## config.mk

```make
export PLATFORM = asap7
export DESIGN_NAME = calc_cmd_sequencer
export DESIGN_NICKNAME = d
export VERILOG_FILES = /design/src/rtl/calc_pkg.sv /design/src/rtl/calc_cmd_fifo.sv /design/src/rtl/calc_cmd_sequencer.sv
export SDC_FILE = /design/constraint.sdc
export NUM_CORES = 1
export LEC_CHECK = 0
export BUFFER_PORTS_ARGS = -buffer_cell BUFx2_ASAP7_75t_R
export CAP_MARGIN = 20
export CORE_ASPECT_RATIO = 0.8
export CORE_MARGIN = 1
export CORE_UTILIZATION = 52
export CORNER = TC
export DETAILED_ROUTE_END_ITERATION = 12
export PLACE_DENSITY = 0.78
export SYNTH_ARGS = -nofsm -noshare
export SYNTH_HDL_FRONTEND = slang
export SYNTH_SLANG_ARGS = --single-unit
```

## constraint.sdc

```tcl
# times in ps, capacitances in fF
create_clock -name Clk -period 309 [get_ports Clk]
set_input_delay 0 -clock Clk [delete_from_list [all_inputs] [get_ports Clk]]
set_output_delay 0 -clock Clk [all_outputs]
set_load 0.5 [all_outputs]
```

## src/rtl/calc_pkg.sv

```systemverilog
// Shared definitions for the calculator command sequencer: opcodes, FSM states,
// default parameters and the queued command layout.
package calc_pkg;

  typedef enum logic [1:0] {
    OP_ROT = 2'b00,
    OP_ADD = 2'b01,
    OP_SUB = 2'b10,
    OP_MUL = 2'b11
  } calc_op_e;

  typedef enum logic [2:0] {
    ST_INIT   = 3'd0,
    ST_IDLE   = 3'd1,
    ST_ISSUE  = 3'd2,
    ST_WAIT   = 3'd3,
    ST_RESULT = 3'd4
  } calc_state_e;

  localparam int unsigned DEF_FIFO_DEPTH     = 4;
  localparam int unsigned DEF_VALID_CYCLES   = 2;
  localparam int unsigned DEF_TIMEOUT_CYCLES = 64;

  typedef struct packed {
    logic [1:0] op;
    logic [4:0] a;
    logic [4:0] b;
  } calc_cmd_t;

  localparam int unsigned CMD_W = $bits(calc_cmd_t);

endpackage

```

## src/rtl/calc_cmd_fifo.sv

```systemverilog
// Synchronous command queue without bypass; read data is the head entry and is
// valid whenever empty is low.
module calc_cmd_fifo #(
  parameter int unsigned DEPTH = 4,
  parameter int unsigned WIDTH = 12
) (
  input  logic             clk,
  input  logic             rst,
  input  logic             push,
  input  logic [WIDTH-1:0] wdata,
  input  logic             pop,
  output logic [WIDTH-1:0] rdata,
  output logic             full,
  output logic             empty
);

  localparam int unsigned AW = $clog2(DEPTH);

  logic [WIDTH-1:0] mem [DEPTH];
  logic [AW:0]      wptr;
  logic [AW:0]      rptr;
  logic             do_push;
  logic             do_pop;

  assign do_push = push && !full;
  assign do_pop  = pop && !empty;

  always_ff @(posedge clk) begin
    if (rst) begin
      wptr <= '0;
      rptr <= '0;
    end else begin
      if (do_push) wptr <= wptr + 1'b1;
      if (do_pop)  rptr <= rptr + 1'b1;
    end
  end

  always_ff @(posedge clk) begin
    if (do_push) mem[wptr[AW-1:0]] <= wdata;
  end

  // Extra pointer bit distinguishes full from empty when the indices match.
  assign empty = (wptr == rptr);
  assign full  = (wptr[AW] != rptr[AW]) && (wptr[AW-1:0] == rptr[AW-1:0]);
  assign rdata = mem[rptr[AW-1:0]];

endmodule

```

## src/rtl/calc_cmd_sequencer.sv

```systemverilog
// Queues host commands and sequences them one at a time into the calculator,
// returning each result (or a timeout/abort error) through a valid/ready port.
//
// state  | meaning
// INIT   | calculator initializing, queue still accepts commands
// IDLE   | waiting for a queued command
// ISSUE  | OpCodeValid strobe held for VALID_CYCLES
// WAIT   | waiting for DataReady rising edge, bounded by TIMEOUT_CYCLES
// RESULT | result held until consumer accepts
module calc_cmd_sequencer
  import calc_pkg::*;
#(
  parameter int unsigned FIFO_DEPTH     = DEF_FIFO_DEPTH,
  parameter int unsigned VALID_CYCLES   = DEF_VALID_CYCLES,
  parameter int unsigned TIMEOUT_CYCLES = DEF_TIMEOUT_CYCLES
) (
  input  logic       Clk,
  input  logic       Rst,
  input  logic       cmd_valid,
  output logic       cmd_ready,
  input  logic [1:0] cmd_op,
  input  logic [4:0] cmd_a,
  input  logic [4:0] cmd_b,
  output logic [4:0] A,
  output logic [4:0] B,
  output logic [1:0] OpCode,
  output logic       OpCodeValid,
  input  logic [4:0] Z,
  input  logic       DataReady,
  input  logic       Initializing,
  output logic       res_valid,
  input  logic       res_ready,
  output logic [4:0] res_data,
  output logic [1:0] res_op,
  output logic       res_err
);

  localparam logic [3:0] VCNT_LOAD = 4'(VALID_CYCLES - 1);
  localparam logic [7:0] TCNT_LAST = 8'(TIMEOUT_CYCLES - 1);

  calc_state_e state;
  calc_cmd_t   fifo_wdata;
  calc_cmd_t   fifo_rdata;
  logic        fifo_full;
  logic        fifo_empty;
  logic        fifo_pop;
  logic [3:0]  vcnt;
  logic [7:0]  tcnt;
  logic        dr_q;
  logic        dr_rise;
  logic        fin;
  logic        fin_err;
  logic [4:0]  fin_data;

  assign cmd_ready  = !fifo_full;
  assign fifo_wdata = '{op: cmd_op, a: cmd_a, b: cmd_b};
  assign fifo_pop   = (state == ST_IDLE) && !fifo_empty && !Initializing;

  calc_cmd_fifo #(
    .DEPTH (FIFO_DEPTH),
    .WIDTH (CMD_W)
  ) u_fifo (
    .clk   (Clk),
    .rst   (Rst),
    .push  (cmd_valid),
    .wdata (fifo_wdata),
    .pop   (fifo_pop),
    .rdata (fifo_rdata),
    .full  (fifo_full),
    .empty (fifo_empty)
  );

  // Only a fresh 0->1 transition completes, so a DataReady level left high by
  // the previous operation cannot retire the next one.
  assign dr_rise = DataReady && !dr_q;

  always_comb begin
    fin      = 1'b0;
    fin_err  = 1'b0;
    fin_data = '0;
    if ((state == ST_ISSUE) || (state == ST_WAIT)) begin
      if (Initializing) begin
        fin     = 1'b1;
        fin_err = 1'b1;
      end else if (dr_rise) begin
        fin      = 1'b1;
        fin_data = Z;
      end else if ((state == ST_WAIT) && (tcnt == TCNT_LAST)) begin
        fin     = 1'b1;
        fin_err = 1'b1;
      end
    end
  end

  always_ff @(posedge Clk) begin
    if (Rst) begin
      state       <= ST_INIT;
      A           <= '0;
      B           <= '0;
      OpCode      <= '0;
      OpCodeValid <= 1'b0;
      res_valid   <= 1'b0;
      res_data    <= '0;
      res_op      <= '0;
      res_err     <= 1'b0;
      vcnt        <= '0;
      tcnt        <= '0;
      dr_q        <= 1'b0;
    end else begin
      dr_q <= DataReady;
      case (state)
        ST_INIT: begin
          if (!Initializing) state <= ST_IDLE;
        end
        ST_IDLE: begin
          if (Initializing) begin
            state <= ST_INIT;
          end else if (!fifo_empty) begin
            A           <= fifo_rdata.a;
            B           <= fifo_rdata.b;
            OpCode      <= fifo_rdata.op;
            OpCodeValid <= 1'b1;
            vcnt        <= VCNT_LOAD;
            state       <= ST_ISSUE;
          end
        end
        ST_ISSUE, ST_WAIT: begin
          if (fin) begin
            OpCodeValid <= 1'b0;
            res_valid   <= 1'b1;
            res_data    <= fin_data;
            res_op      <= OpCode;
            res_err     <= fin_err;
            state       <= ST_RESULT;
          end else if (state == ST_ISSUE) begin
            if (vcnt == '0) begin
              OpCodeValid <= 1'b0;
              tcnt        <= '0;
              state       <= ST_WAIT;
            end else begin
              vcnt <= vcnt - 1'b1;
            end
          end else begin
            tcnt <= tcnt + 8'd1;
          end
        end
        ST_RESULT: begin
          if (res_ready) begin
            res_valid <= 1'b0;
            state     <= Initializing ? ST_INIT : ST_IDLE;
          end
        end
        default: state <= ST_INIT;
      endcase
    end
  end

endmodule

```

=== Word-level counts from Yosys, hierarchy flattened ===
Memories as Yosys holds them, arrays and structs flattened. A register that Yosys moved wholly into a read port is not among the register bits.
Cells that the tools add are included.

* Flip-flop bits (word level): 32
* Bits in writable memories: 48
* Input port bits: 23
* Output and inout port bits: 23
* Word-level logic and storage cells: 101
* Memories kept: 1

{| class="wikitable"
|+ Memories
! name !! words !! bits a word !! rd ports !! clocked after Yosys merged registers in !! wr ports !! RTL line !! text
|-
| u_fifo.mem || 4 || 12 || 1 || 1 || 1 || calc_cmd_fifo.sv:19 || <nowiki>logic [WIDTH-1:0] mem [DEPTH];</nowiki>
|}

* Add/subtract/negate cells: 4
* Equality and inequality tests: 20
* Multiplexer cells: 38
* Bitwise logic cells: 3
* Reduce and logical (&&, ||, !) cells: 24

{| class="wikitable"
|+ Operators by type and width
! kind !! count
|-
| $mux W3 || 7
|-
| $mux W4 || 5
|-
| $mux W1 || 17
|-
| $mux W8 || 2
|-
| $ne A2 B2 Y1 const B || 8
|-
| $mux W5 || 3
|-
| $pmux W3 S4 || 1
|-
| $reduce_and A5 Y1 || 2
|-
| $ne A3 B3 Y1 const B || 3
|-
| $reduce_and A3 Y1 || 3
|-
| $add A8 B1 Y8 const B || 1
|-
| $eq A8 B6 Y1 const B || 1
|-
| $pmux W4 S2 || 1
|-
| $logic_and A1 B1 Y1 || 7
|-
| $add A3 B1 Y3 const B || 2
|-
| $eq A3 B2 Y1 const B || 2
|-
| $reduce_and A6 Y1 || 1
|-
| $logic_not A1 Y1 || 4
|-
| $logic_not A4 Y1 || 1
|-
| $pmux W1 S2 || 2
|-
| $reduce_bool A2 Y1 || 2
|-
| $sub A4 B1 Y4 const B || 1
|-
| $eq A3 B1 Y1 const B || 1
|-
| $eq A3 B3 Y1 || 1
|-
| 9 further kinds || 11
|}

=== Logic depth before layout (Yosys ltp) ===
Gate-level depths: netlist (run 1).

* Word-level depth: 8
* Mapped depth: 8

=== Cells and area by module ===
A second synthesis (run 1) with hierarchy kept.

* Cells, all modules: 532
* Area total of the unflattened synthesis: 67.957 µm²

{| class="wikitable"
|+ By module, submodules not included
! module !! times used !! cells an instance !! area an instance (µm²)
|-
| calc_cmd_fifo || 1 || 312 || 40.168
|-
| calc_cmd_sequencer || 1 || 220 || 27.789
|}

=== Least setup slack after synthesis (run 1) ===
Ideal clock, no wire load.

* Path type: register to register
* Start: register u_fifo.rptr[0]
* End: memory u_fifo.mem[3][10]
* Setup time: 18.0 ps
* Data arrival time: 259.2 ps
* Required time: 291.0 ps
* Slack: 31.8 ps
* Stages on the path, launching flop included: 8
* Cells stage by stage: DFFHQNx1 > XNOR2x2 > AO31x2 > OR3x1 > BUFx3 > BUFx4f > NAND2x1 > OA21x2

* Cells in the longest elaborated chain, start to end: 6

{| class="wikitable"
|+ Ends and longest elaborated chain
! what !! RTL line !! text
|-
| start, declared || calc_cmd_fifo.sv:21 || <nowiki>logic [AW:0] rptr;</nowiki>
|-
| start signal, assigned || calc_cmd_fifo.sv:34 || <nowiki>if (do_pop) rptr <= rptr + 1'b1;</nowiki>
|-
| $eq A2 B2 Y1 || calc_cmd_fifo.sv:44 || <nowiki>assign full = (wptr[AW] != rptr[AW]) && (wptr[AW-1:0] == rptr[AW-1:0]);</nowiki>
|-
| $logic_and A1 B1 Y1 || calc_cmd_fifo.sv:44 ||
|-
| $logic_not A1 Y1 || calc_cmd_fifo.sv:25 || <nowiki>assign do_push = push && !full;</nowiki>
|-
| $logic_and A1 B1 Y1 || calc_cmd_fifo.sv:25 ||
|-
| $mux W1 || calc_cmd_fifo.sv:39 || <nowiki>if (do_push) mem[wptr[AW-1:0]] <= wdata;</nowiki>
|-
| $mux W1 (not written as such) || calc_cmd_fifo.sv:39 ||
|-
| end, declared || calc_cmd_fifo.sv:19 ||
|}

No other way between the ends.

=== Final worst setup path (run 1) ===
* Start: register state[1]
* End: register res_data[2]

* Cells in the longest elaborated chain, start to end: 7
* Elaborated cells between the ends (all ways): 11

{| class="wikitable"
|+ Ends and longest elaborated chain
! what !! RTL line !! text
|-
| start, declared || calc_cmd_sequencer.sv:41 || <nowiki>calc_state_e state;</nowiki>
|-
| start signal, assigned || calc_cmd_sequencer.sv:150 || <nowiki>state <= Initializing ? ST_INIT : ST_IDLE;</nowiki>
|-
| $eq A3 B2 Y1 || calc_cmd_sequencer.sv:81, calc_cmd_sequencer.sv:88, calc_cmd_sequencer.sv:111 ||
|-
| $logic_and A1 B1 Y1 || calc_cmd_sequencer.sv:88 || <nowiki>end else if ((state == ST_WAIT) && (tcnt == TCNT_LAST)) begin</nowiki>
|-
| $mux W1 || calc_cmd_sequencer.sv:88 ||
|-
| $mux W1 || calc_cmd_sequencer.sv:85 || <nowiki>end else if (dr_rise) begin</nowiki>
|-
| $mux W1 || calc_cmd_sequencer.sv:82 || <nowiki>if (Initializing) begin</nowiki>
|-
| $mux W1 || calc_cmd_sequencer.sv:81 || <nowiki>if ((state == ST_ISSUE) || (state == ST_WAIT)) begin</nowiki>
|-
| $reduce_and A2 Y1 (no line) || - ||
|-
| end signal, assigned || calc_cmd_sequencer.sv:131 || <nowiki>res_data <= fin_data;</nowiki>
|-
| end, declared || calc_cmd_sequencer.sv:33 || <nowiki>output logic [4:0] res_data,</nowiki>
|}

Parallel ways exist; a longest one is shown, timed or not.
A chain may end at the register's enable or synchronous reset.

==> out/results.tsv, run 1 <==
metric	value	unit
status	finished clean	
Port Buf Inserts	45	
Worst Setup Slack, final	9.52	ps
Max clock buf depth	2	
Core ar.	121	um^2
Sw Share	27.2	%
hold path start	Initializing	
die width	14.5	um
final instance area	75.8	um^2
Max Cap Viol	0	
Routed Antenna Nets	0	
fin crit share	96.9	%
Yosys top cell area share	41.5	%
vias post-DR	4552	
Critical Setup Path Class	flip-flop to flip-flop	
Critical R2R Launch	state[1]	
placed wire-length estimate	766	um
pre-CTS setup slack	27.8	ps
Worst Path Arrival	361	ps
Clk Latency, worst-skew pair	66	ps
Reg2Reg Depth	7	
Final Max Slew Viols	0	
crit end category	flip-flop	
Pleak	67.6	nW
GRT Util Overall	8.50	%
number of diodes	0	
hold path depth	5	
io pins	46	
final core utilization	62.8	%
CTS sink cnt	92	
setup_tns	0	ps
Synth Area per Inst	0.132	um^2
Critical Path RT	370	ps
Critical Path Slowest Stage Cell	DFFHQNx1	
Starting Density	53.6	%
Slew headroom	52.0	%
Worst setup SP type	flip-flop	
sequential share of the synthesized area	41.5	%
first-pass iteration count of the detailed router	3	
Area Overhead vs Synth	17.2	%
Die Area	173	um^2
cells after synthesis	491	
minimum clock period	299	ps
first-pass GRT wire length	1960	um
fillcell total	606	
Worst Hold Path EP	res_err	
P per Cell Area	13800	nW/um^2
Max VDD drop	4190	uV
Ys Warns	1	
Die Y-Extent	12.0	um
worst min path class	input port to flip-flop	
synth unique cells	38	
Fin. Hold Viols	0	
largest net degree at the start of global routing	51	
Detailed Route WL	1170	um
commonest non-fill, non-tap cell in the layout	BUFx2	
total congestion overflow	0	
CTS clock-pin slew for the worst setup and hold paths	25	ps
CTS tree	done	
DP Area	68.0	um^2
nets	638	
reg2reg setup slack	10	ps
root buf cell	BUFx4	
DR DRC count	0	
clock network fraction of total power	21.2	%
RSZ-0062 raised after global routing	false	
Setup Viol. Count Final	0	
Flop pwr share	51.6	%
fraction of layout cells with a size suffix above 1	41.4	%
Yosys top cell by area	DFFHQNx1	
initial drt markers	113	
Post-Syn Area	64.6	um^2
proportion of power drawn by combinational gates	27.1	%
Yosys reg bits	92	
CP max FO	8	
CTS Buf Count	9	
gpl congestion	0.558	
commonest cells after routing, fill and taps aside	128 x BUFx2, 91 x DFFHQNx1, 74 x NAND2x1	
capture point of the worst reg-to-reg path	res_data[2]	
critical path, cell by cell	INVx1 -> AND5x2 -> AO221x1 -> BUFx3 -> AO21x1 -> AOI21x1 -> BUFx2	
Synth area leaders	DFFHQNx1 41%, NAND2x1 10%, OA211x2 6.0%	
Worst path max stage delay	69	ps
Syn Nets	514	
Int Pwr	760	uW
H-tree depth	3	
Via density	6.60	
vias in the first global route	4328	
Avg WL per Cell	1.69	um
FMAX	3.34	GHz
Row Count	36	
Slew @ Worst Pin	154	ps
NetSw	283	uW
Setup Skew	4.71	ps
[how the worst max path moves through the flow]
stage                         to      startpoint  slack (ps)
2_1_floorplan  u_fifo.mem[3][10]  u_fifo.rptr[0]          32
3_3_place_gp             vcnt[0]        state[1]          29
3_5_place_dp                A[3]  u_fifo.rptr[1]          28
4_1_cts              res_data[4]        state[1]          11
5_1_grt              res_data[2]        state[1]           1
6_report             res_data[2]        state[1]          10
[cell type report]
class                           instances  area, um^2  share of cell area, %
Clock buffer                           14        1.82                   2.41
Inverter                               61        2.71                   3.58
Multi-Input combinational cell        306        31.4                   41.4
Sequential cell                        92        26.8                   35.4
Tap cell                               72        2.10                   2.77
Timing Repair Buffer                  145        10.9                   14.4
[worst max-delay path: cells and delay by family (launching register included)]
family / cells / cell delay [ps]
AOI/OAI and AO/OA: 3 / 86
buffers and inverters: 3 / 83
DFF: 1 / 69
and+or+nand+nor: 1 / 56
[routing by layer]
layer,up-vias,wire [um],GRT usage [%],part of all wire [%]
M1,1873,-,-,-
M2,2434,454,18.9,39
M3,210,575,17.3,49
M4,35,98,2.81,8.4
M5,0,36,2.44,3.1
M6,0,0,0,0
M7,-,0,0,0
[Yosys cell counts (all sizes together)]
cell and number:
AND2 8, AND3 21, AND4 5, AND5 1, AO21 37, AO211 1, AO221 1, AO31 1
AOI21 10, AOI211 4, AOI22 2, AOI221 3, BUF 32, DFFHQN 92, INV 61, NAND2 74
NAND3 1, NOR2 29, OA21 26, OA211 33, OA22 1, OAI21 8, OAI22 1, OR2 4
OR3 21, OR4 3, OR5 2, XNOR2 5, XOR2 4
[power groups by stage]
stage          Sequential [mW]  Clock [mW]  Combinational, mW
6_report                 0.539       0.222              0.283
5_1_grt                  0.544       0.233              0.299
4_1_cts                  0.539       0.223              0.282
3_5_place_dp             0.554           0              0.255
3_3_place_gp             0.553           0              0.251
2_1_floorplan            0.549           0              0.233
[cells by family (layout without fill, tap and decap cells)]
logic type | count (synthesis) | count (layout) | share of synthesized area [%]
buffers and inverters | 93 | 220 | 9.99
DFF | 92 | 92 | 41.5
AOI/OAI and AO/OA | 128 | 128 | 22.2
xor gates and xnor gates | 9 | 9 | 2.26
and+or+nand+nor | 169 | 169 | 24.1
[registers in the layout (all words and copies together) (netlist names)]
register / flops
u_fifo.mem: 48
tcnt: 8
A: 5
B: 5
res_data: 5
vcnt: 4
state: 3
u_fifo.rptr: 3
u_fifo.wptr: 3
OpCode: 2
res_op: 2
OpCodeValid: 1
dr_q: 1
res_err: 1
res_valid: 1
[per-stage QoR]
stage	power, mW	hold WS [ps]	cells
after floorplan	0.783	7.03	491
after global placement	0.805	27.5	595
after detailed placement	0.809	27.4	595
after CTS	1.04	5.15	690
after global routing	1.08	3.05	690
final	1.04	6.44	690
[repair_timing]
action,4_1_cts,5_1_grt
setup buffers,0,0
gates resized for setup,0,1
endpoints found under the setup margin,0,4
endpoints found under the hold margin,64,0
hold buffers,81,0
Note: power is estimated with default switching activity, not from simulation.
==> run 2, diff against run 1 <==
Settings changed: CTS_BUF_LIST set to BUFx8_ASAP7_75t_R, RECOVER_POWER set to 50.
==> run 2 against run 1 <==
Final area shrank 3.6%. Die area is the same. Non-clock buffer count shrank 36. First-iteration DRC count shrank 12%. Utilization shrank 2.2 points. Wire length shrank 5.5%. Sequential power is essentially flat. Clock power grew 3%. Critical path depth is the same. Setup slack lost 1.4 ps. Critical endpoint unchanged.
==> out/results.tsv, run 2 (synthesis gave the netlist of run 1 again) <==
metric	value	unit	change
status	finished clean		
total congestion overflow	0		unchanged
Max Cap Viol	0		unchanged
Worst setup SP type	flip-flop		
CP max FO	8		unchanged
max reg flops	48		unchanged
Critical Path RT	358	ps	-12 ps
Clk Latency, worst-skew pair	56	ps	-10 ps
FMAX	3.32	GHz	-0.46%
vias post-DR	4376		-3.9%
DR DRC count	0		unchanged
Row Count	36		unchanged
Via density	6.69		+1.4%
Pleak	64.4	nW	-4.8%
CTS sink cnt	92		unchanged
Final Max Slew Viols	0		unchanged
CTS clock-pin slew for the worst setup and hold paths	16	ps	-8 ps
grt M2 use	18.6	%	-0.28 points
Port Buf Inserts	45		unchanged
CTS Buf Count	9		unchanged
pre-CTS setup slack	27.8	ps	unchanged
final instance area	73.0	um^2	-3.6%
io pins	46		unchanged
Worst Path Arrival	350	ps	-11 ps
Worst path max stage delay	66	ps	-3 ps
setup_tns	0	ps	unchanged
Fin. Hold Viols	0		unchanged
Avg WL per Cell	1.68	um	-0.29%
Critical Path Slowest Stage Cell	DFFHQNx1		
Slew headroom	53.1	%	+1.1 points
Setup Viol. Count Final	0		unchanged
Core ar.	121	um^2	unchanged
Final Non-Filler Cells	654		-5.2%
Pwr Total	1.03	mW	-1.2%
Area Overhead vs Synth	13.0	%	
root buf cell	BUFx8		
M3 usage	15.8	%	-1.5 points
GR Util M4	2.76	%	-0.046 points
final core utilization	60.5	%	-2.2 points
fin crit share	97.4	%	+0.45 points
H-tree depth	3		unchanged
fraction of layout cells with a size suffix above 1	36.9	%	-4.5 points
initial drt markers	100		-12%
gpl congestion	0.558		unchanged
cell count after placement	595		unchanged
P per Cell Area	14100	nW/um^2	+2.5%
number of diodes	0		unchanged
Critical Setup Path Class	flip-flop to flip-flop		
hold_ws	3.16	ps	-3.28 ps
delay-heaviest family, CP	compound AO/OA/AOI/OAI gates		
first-pass iteration count of the detailed router	3		unchanged
Die Y-Extent	12.0	um	unchanged
commonest cells after routing, fill and taps aside	96 x BUFx2, 91 x DFFHQNx1, 74 x NAND2x1		
RSZ-0062 raised after global routing	false		
Slew @ Worst Pin	150	ps	-3.52 ps
Bufs and invs on worst path	3		unchanged
CTS tree	done		
Routed Antenna Nets	0		unchanged
critical path, cell by cell	INVx1 -> AND5x2 -> AO221x1 -> BUFx3 -> AO21x1 -> AOI21x1 -> BUFx2		
GRT Util Overall	8.06	%	-0.44 points
commonest non-fill, non-tap cell in the layout	BUFx2		
busiest grt layer	M2		
first-pass GRT wire length	1870	um	-4.4%
minimum clock period	301	ps	+1.39 ps
Max clock buf depth	2		unchanged
worst min path class	input port to flip-flop		
die width	14.5	um	unchanged
crit end category	flip-flop		
nets	602		-5.6%
placed wire-length estimate	766	um	unchanged
Max VDD drop	4880	uV	+17%
post-CTS setup buffers	0		unchanged
Detailed Route WL	1100	um	-5.5%
Worst Setup Slack, final	8.12	ps	-1.39 ps
Die Area	173	um^2	unchanged
Setup Skew	4.99	ps	+0.283 ps
vias in the first global route	4129		-4.6%
Starting Density	53.6	%	unchanged
DP Area	68.0	um^2	unchanged
largest net degree at the start of global routing	51		unchanged
[run 2: changes by cell type in the layout (fill, tap and decap cells not counted), sizes merged]
cell  delta
INV      +4
BUF     -40
[run 2: worst min-delay path, stage by stage]
cell	delay, ps
BUFx2	15
BUFx2	19
BUFx2	18
AND2x2	19
[run 2: area by class of cell]
cell class | instances | area, um^2
Timing Repair Buffer | 109 | 8.19
Inverter | 61 | 2.71
Clock inverter | 4 | 0.233
Sequential cell | 92 | 26.8
Clock buffer | 10 | 1.75
Tap cell | 72 | 2.10
Multi-Input combinational cell | 306 | 31.2
Fill cell | 616 | 47.7
[run 2: path summary, 6_finish.rpt]
path,start,end,slack [ps],depth (start not counted)
min,DataReady,dr_q,3,4
max reg2reg,state[1],res_data[2],8,7
min reg2reg,vcnt[3],vcnt[3],55,1
max,state[1],res_data[2],8,7
[run 2: per-layer routing]
metal / share of wire, % / wire (um)
M2: 40 / 445
M3: 48 / 532
M4: 8.2 / 90
M5: 3.0 / 33
M6: 0 / 0
M7: 0 / 0
[run 2: timing repair]
action / CTS / global route
gates resized for setup: 0 / 0
setup endpoints to repair: 0 / 0
endpoints found under the hold margin: 63 / 0
hold buffers: 45 / 0
[run 2: power by group]
part | internal [mW] | total [mW] | switching, mW | leakage [nW]
clock network | 0.113 | 0.228 | 0.114 | 2.59
registers | 0.485 | 0.541 | 0.0566 | 20.7
logic | 0.153 | 0.262 | 0.109 | 41.1
total | 0.752 | 1.03 | 0.280 | 64.4
==> run 3, diff against run 2 <==
==> constraint.sdc (replaced) <==
# times in ps, capacitances in fF
create_clock -name Clk -period 309 [get_ports Clk]
set_input_delay 92.7 -clock Clk [delete_from_list [all_inputs] [get_ports Clk]]
set_output_delay 92.7 -clock Clk [all_outputs]
set_load 0.5 [all_outputs]
==> run 3 against run 2 <==
Total power increased by 3.2%. Sequential power is essentially flat. Critical path depth is 4 lower. Clock power up 18%. Global-route usage fell by 0.24 points. Maximum frequency grew 0.44%. Die area unchanged. Clock-buffer cell count grew 3. Combinational power shrank 3%. Cell count shrank 5.8%. Wire length fell by 2.1%. First-iteration DRC count is 3.0% lower. Largest cell class unchanged.
==> out/results.tsv, run 3 (synthesis gave the netlist of run 1 again) <==
metric	value	unit	change
Detail Route M4 WL	82	um	-8.9%
Starting Density	53.6	%	unchanged
delay-heaviest family, CP	flip-flops		
gpl congestion	0.563		+0.86%
Critical Path Slowest Stage Cell	DFFHQNx2		
Max Cap Viol	0		unchanged
Max clock buf depth	2		unchanged
FMAX	3.34	GHz	+0.44%
RSZ-0062 raised after global routing	false		
first-pass GRT wire length	1800	um	-4.0%
Pleak	62.6	nW	-2.7%
Fin. Hold Viols	0		unchanged
io pins	46		unchanged
Hold-fix buffers, CTS	0		-100%
Worst path max stage delay	67	ps	about the same
max reg flops	48		unchanged
vias in the first global route	3902		-5.5%
Max VDD drop	4780	uV	-2.1%
GRT Util Overall	7.82	%	-0.24 points
DR WL M3	515	um	-3.2%
total congestion overflow	0		unchanged
die width	14.5	um	unchanged
post-CTS setup buffers	0		unchanged
minimum clock period	300	ps	-1.33 ps
Worst Setup Slack, final	9.45	ps	+1.33 ps
Core ar.	121	um^2	unchanged
Avg WL per Cell	1.75	um	+4.0%
Port Buf Inserts	45		unchanged
worst min path class	flip-flop to flip-flop		
Slew headroom	70.7	%	+18 points
crit end category	output port		
Row Count	36		unchanged
vias post-DR	4203		-4.0%
H-tree depth	3		unchanged
Critical Path RT	216	ps	-142 ps
Routed Antenna Nets	0		unchanged
first-pass iteration count of the detailed router	3		unchanged
Detailed Route WL	1080	um	-2.1%
Setup Skew	3.84	ps	-1.16 ps
largest net degree at the start of global routing	51		unchanged
CP max FO	3		-5
placed wire-length estimate	760	um	-0.78%
PostCTS Resize Cnt	0		unchanged
Clk Latency, worst-skew pair	55	ps	about the same
CTS Buf Count	9		unchanged
initial drt markers	97		-3.0%
DP Area	68.5	um^2	+0.64%
Setup Viol. Count Final	0		unchanged
Slew @ Worst Pin	93.7	ps	-56.5 ps
Area Overhead vs Synth	9.58	%	
Worst Path Arrival	207	ps	-143 ps
Worst setup SP type	flip-flop		
DR DRC count	0		unchanged
length of routed wiring on M2	445	um	unchanged
CTS sink cnt	92		unchanged
critical path, cell by cell	XNOR2x1 -> NAND3x2 -> BUFx2		
CTS clock-pin slew for the worst setup and hold paths	18	ps	+2 ps
commonest cells after routing, fill and taps aside	91 x DFFHQNx1, 74 x NAND2x1, 61 x INVx1		
fillcell total	633		+2.8%
number of diodes	0		unchanged
Die Y-Extent	12.0	um	unchanged
CTS tree	done		
nets	562		-6.6%
Bufs and invs on worst path	1		-2
fin crit share	96.9	%	-0.43 points
P per Cell Area	15000	nW/um^2	+6.4%
root buf cell	BUFx8		
Die Area	173	um^2	unchanged
Critical Setup Path Class	flip-flop to output port		
commonest non-fill, non-tap cell in the layout	DFFHQNx1		
status	finished clean		
pre-CTS setup slack	-2.58	ps	-30.4 ps
fraction of layout cells with a size suffix above 1	32.7	%	-4.2 points
Final Max Slew Viols	0		unchanged
Pwr Total	1.06	mW	+3.2%
Via density	6.82		+2.0%
final instance area	70.8	um^2	-3.0%
run 3: layout make-up:
cell class | instances | area (um^2) | share of cell area, %
multi-input cells | 306 | 31.3 | 44.2
flip-flops and latches | 92 | 26.8 | 37.9
repair buffers | 69 | 5.35 | 7.55
inverters | 61 | 2.71 | 3.83
clock buffers | 13 | 2.27 | 3.21
well taps | 72 | 2.10 | 2.96
clock inverters | 3 | 0.233 | 0.329
run 3: metal layers:
layer	GRT usage, %	vias to the layer above	part of all wire, %
M3	15.1	186	48
M4	2.62	40	7.6
M2	18.0	2254	41
M5	2.52	0	3.2
M7	0	-	0
M1	-	1723	-
M6	0	0	0
run 3: power breakdown:
part	internal [mW]	switching, mW
registers	0.484	0.0572
clock network	0.146	0.121
logic	0.148	0.107
run 3: final timing paths:
check | cells after the start | slack [ps] | to | start
worst max-delay path | 3 | 9 | cmd_ready | u_fifo.rptr[1]
worst min-delay path | 1 | 53 | vcnt[3] | vcnt[3]
worst max register to register | 5 | 19 | res_op[1] | tcnt[1]
worst min register to register | 1 | 53 | vcnt[3] | vcnt[3]
run 3: stage by stage:
step	utilization (%)	std cells	hold WS, ps	TNS, ps
after detailed placement	56.7	600	53.5	-5.38
after CTS	58.8	616	53.3	0
after floorplan	-	491	51.3	0
after global routing	58.7	616	51.7	0
final	58.7	616	52.9	0
after global placement	56.7	600	53.0	-2.30
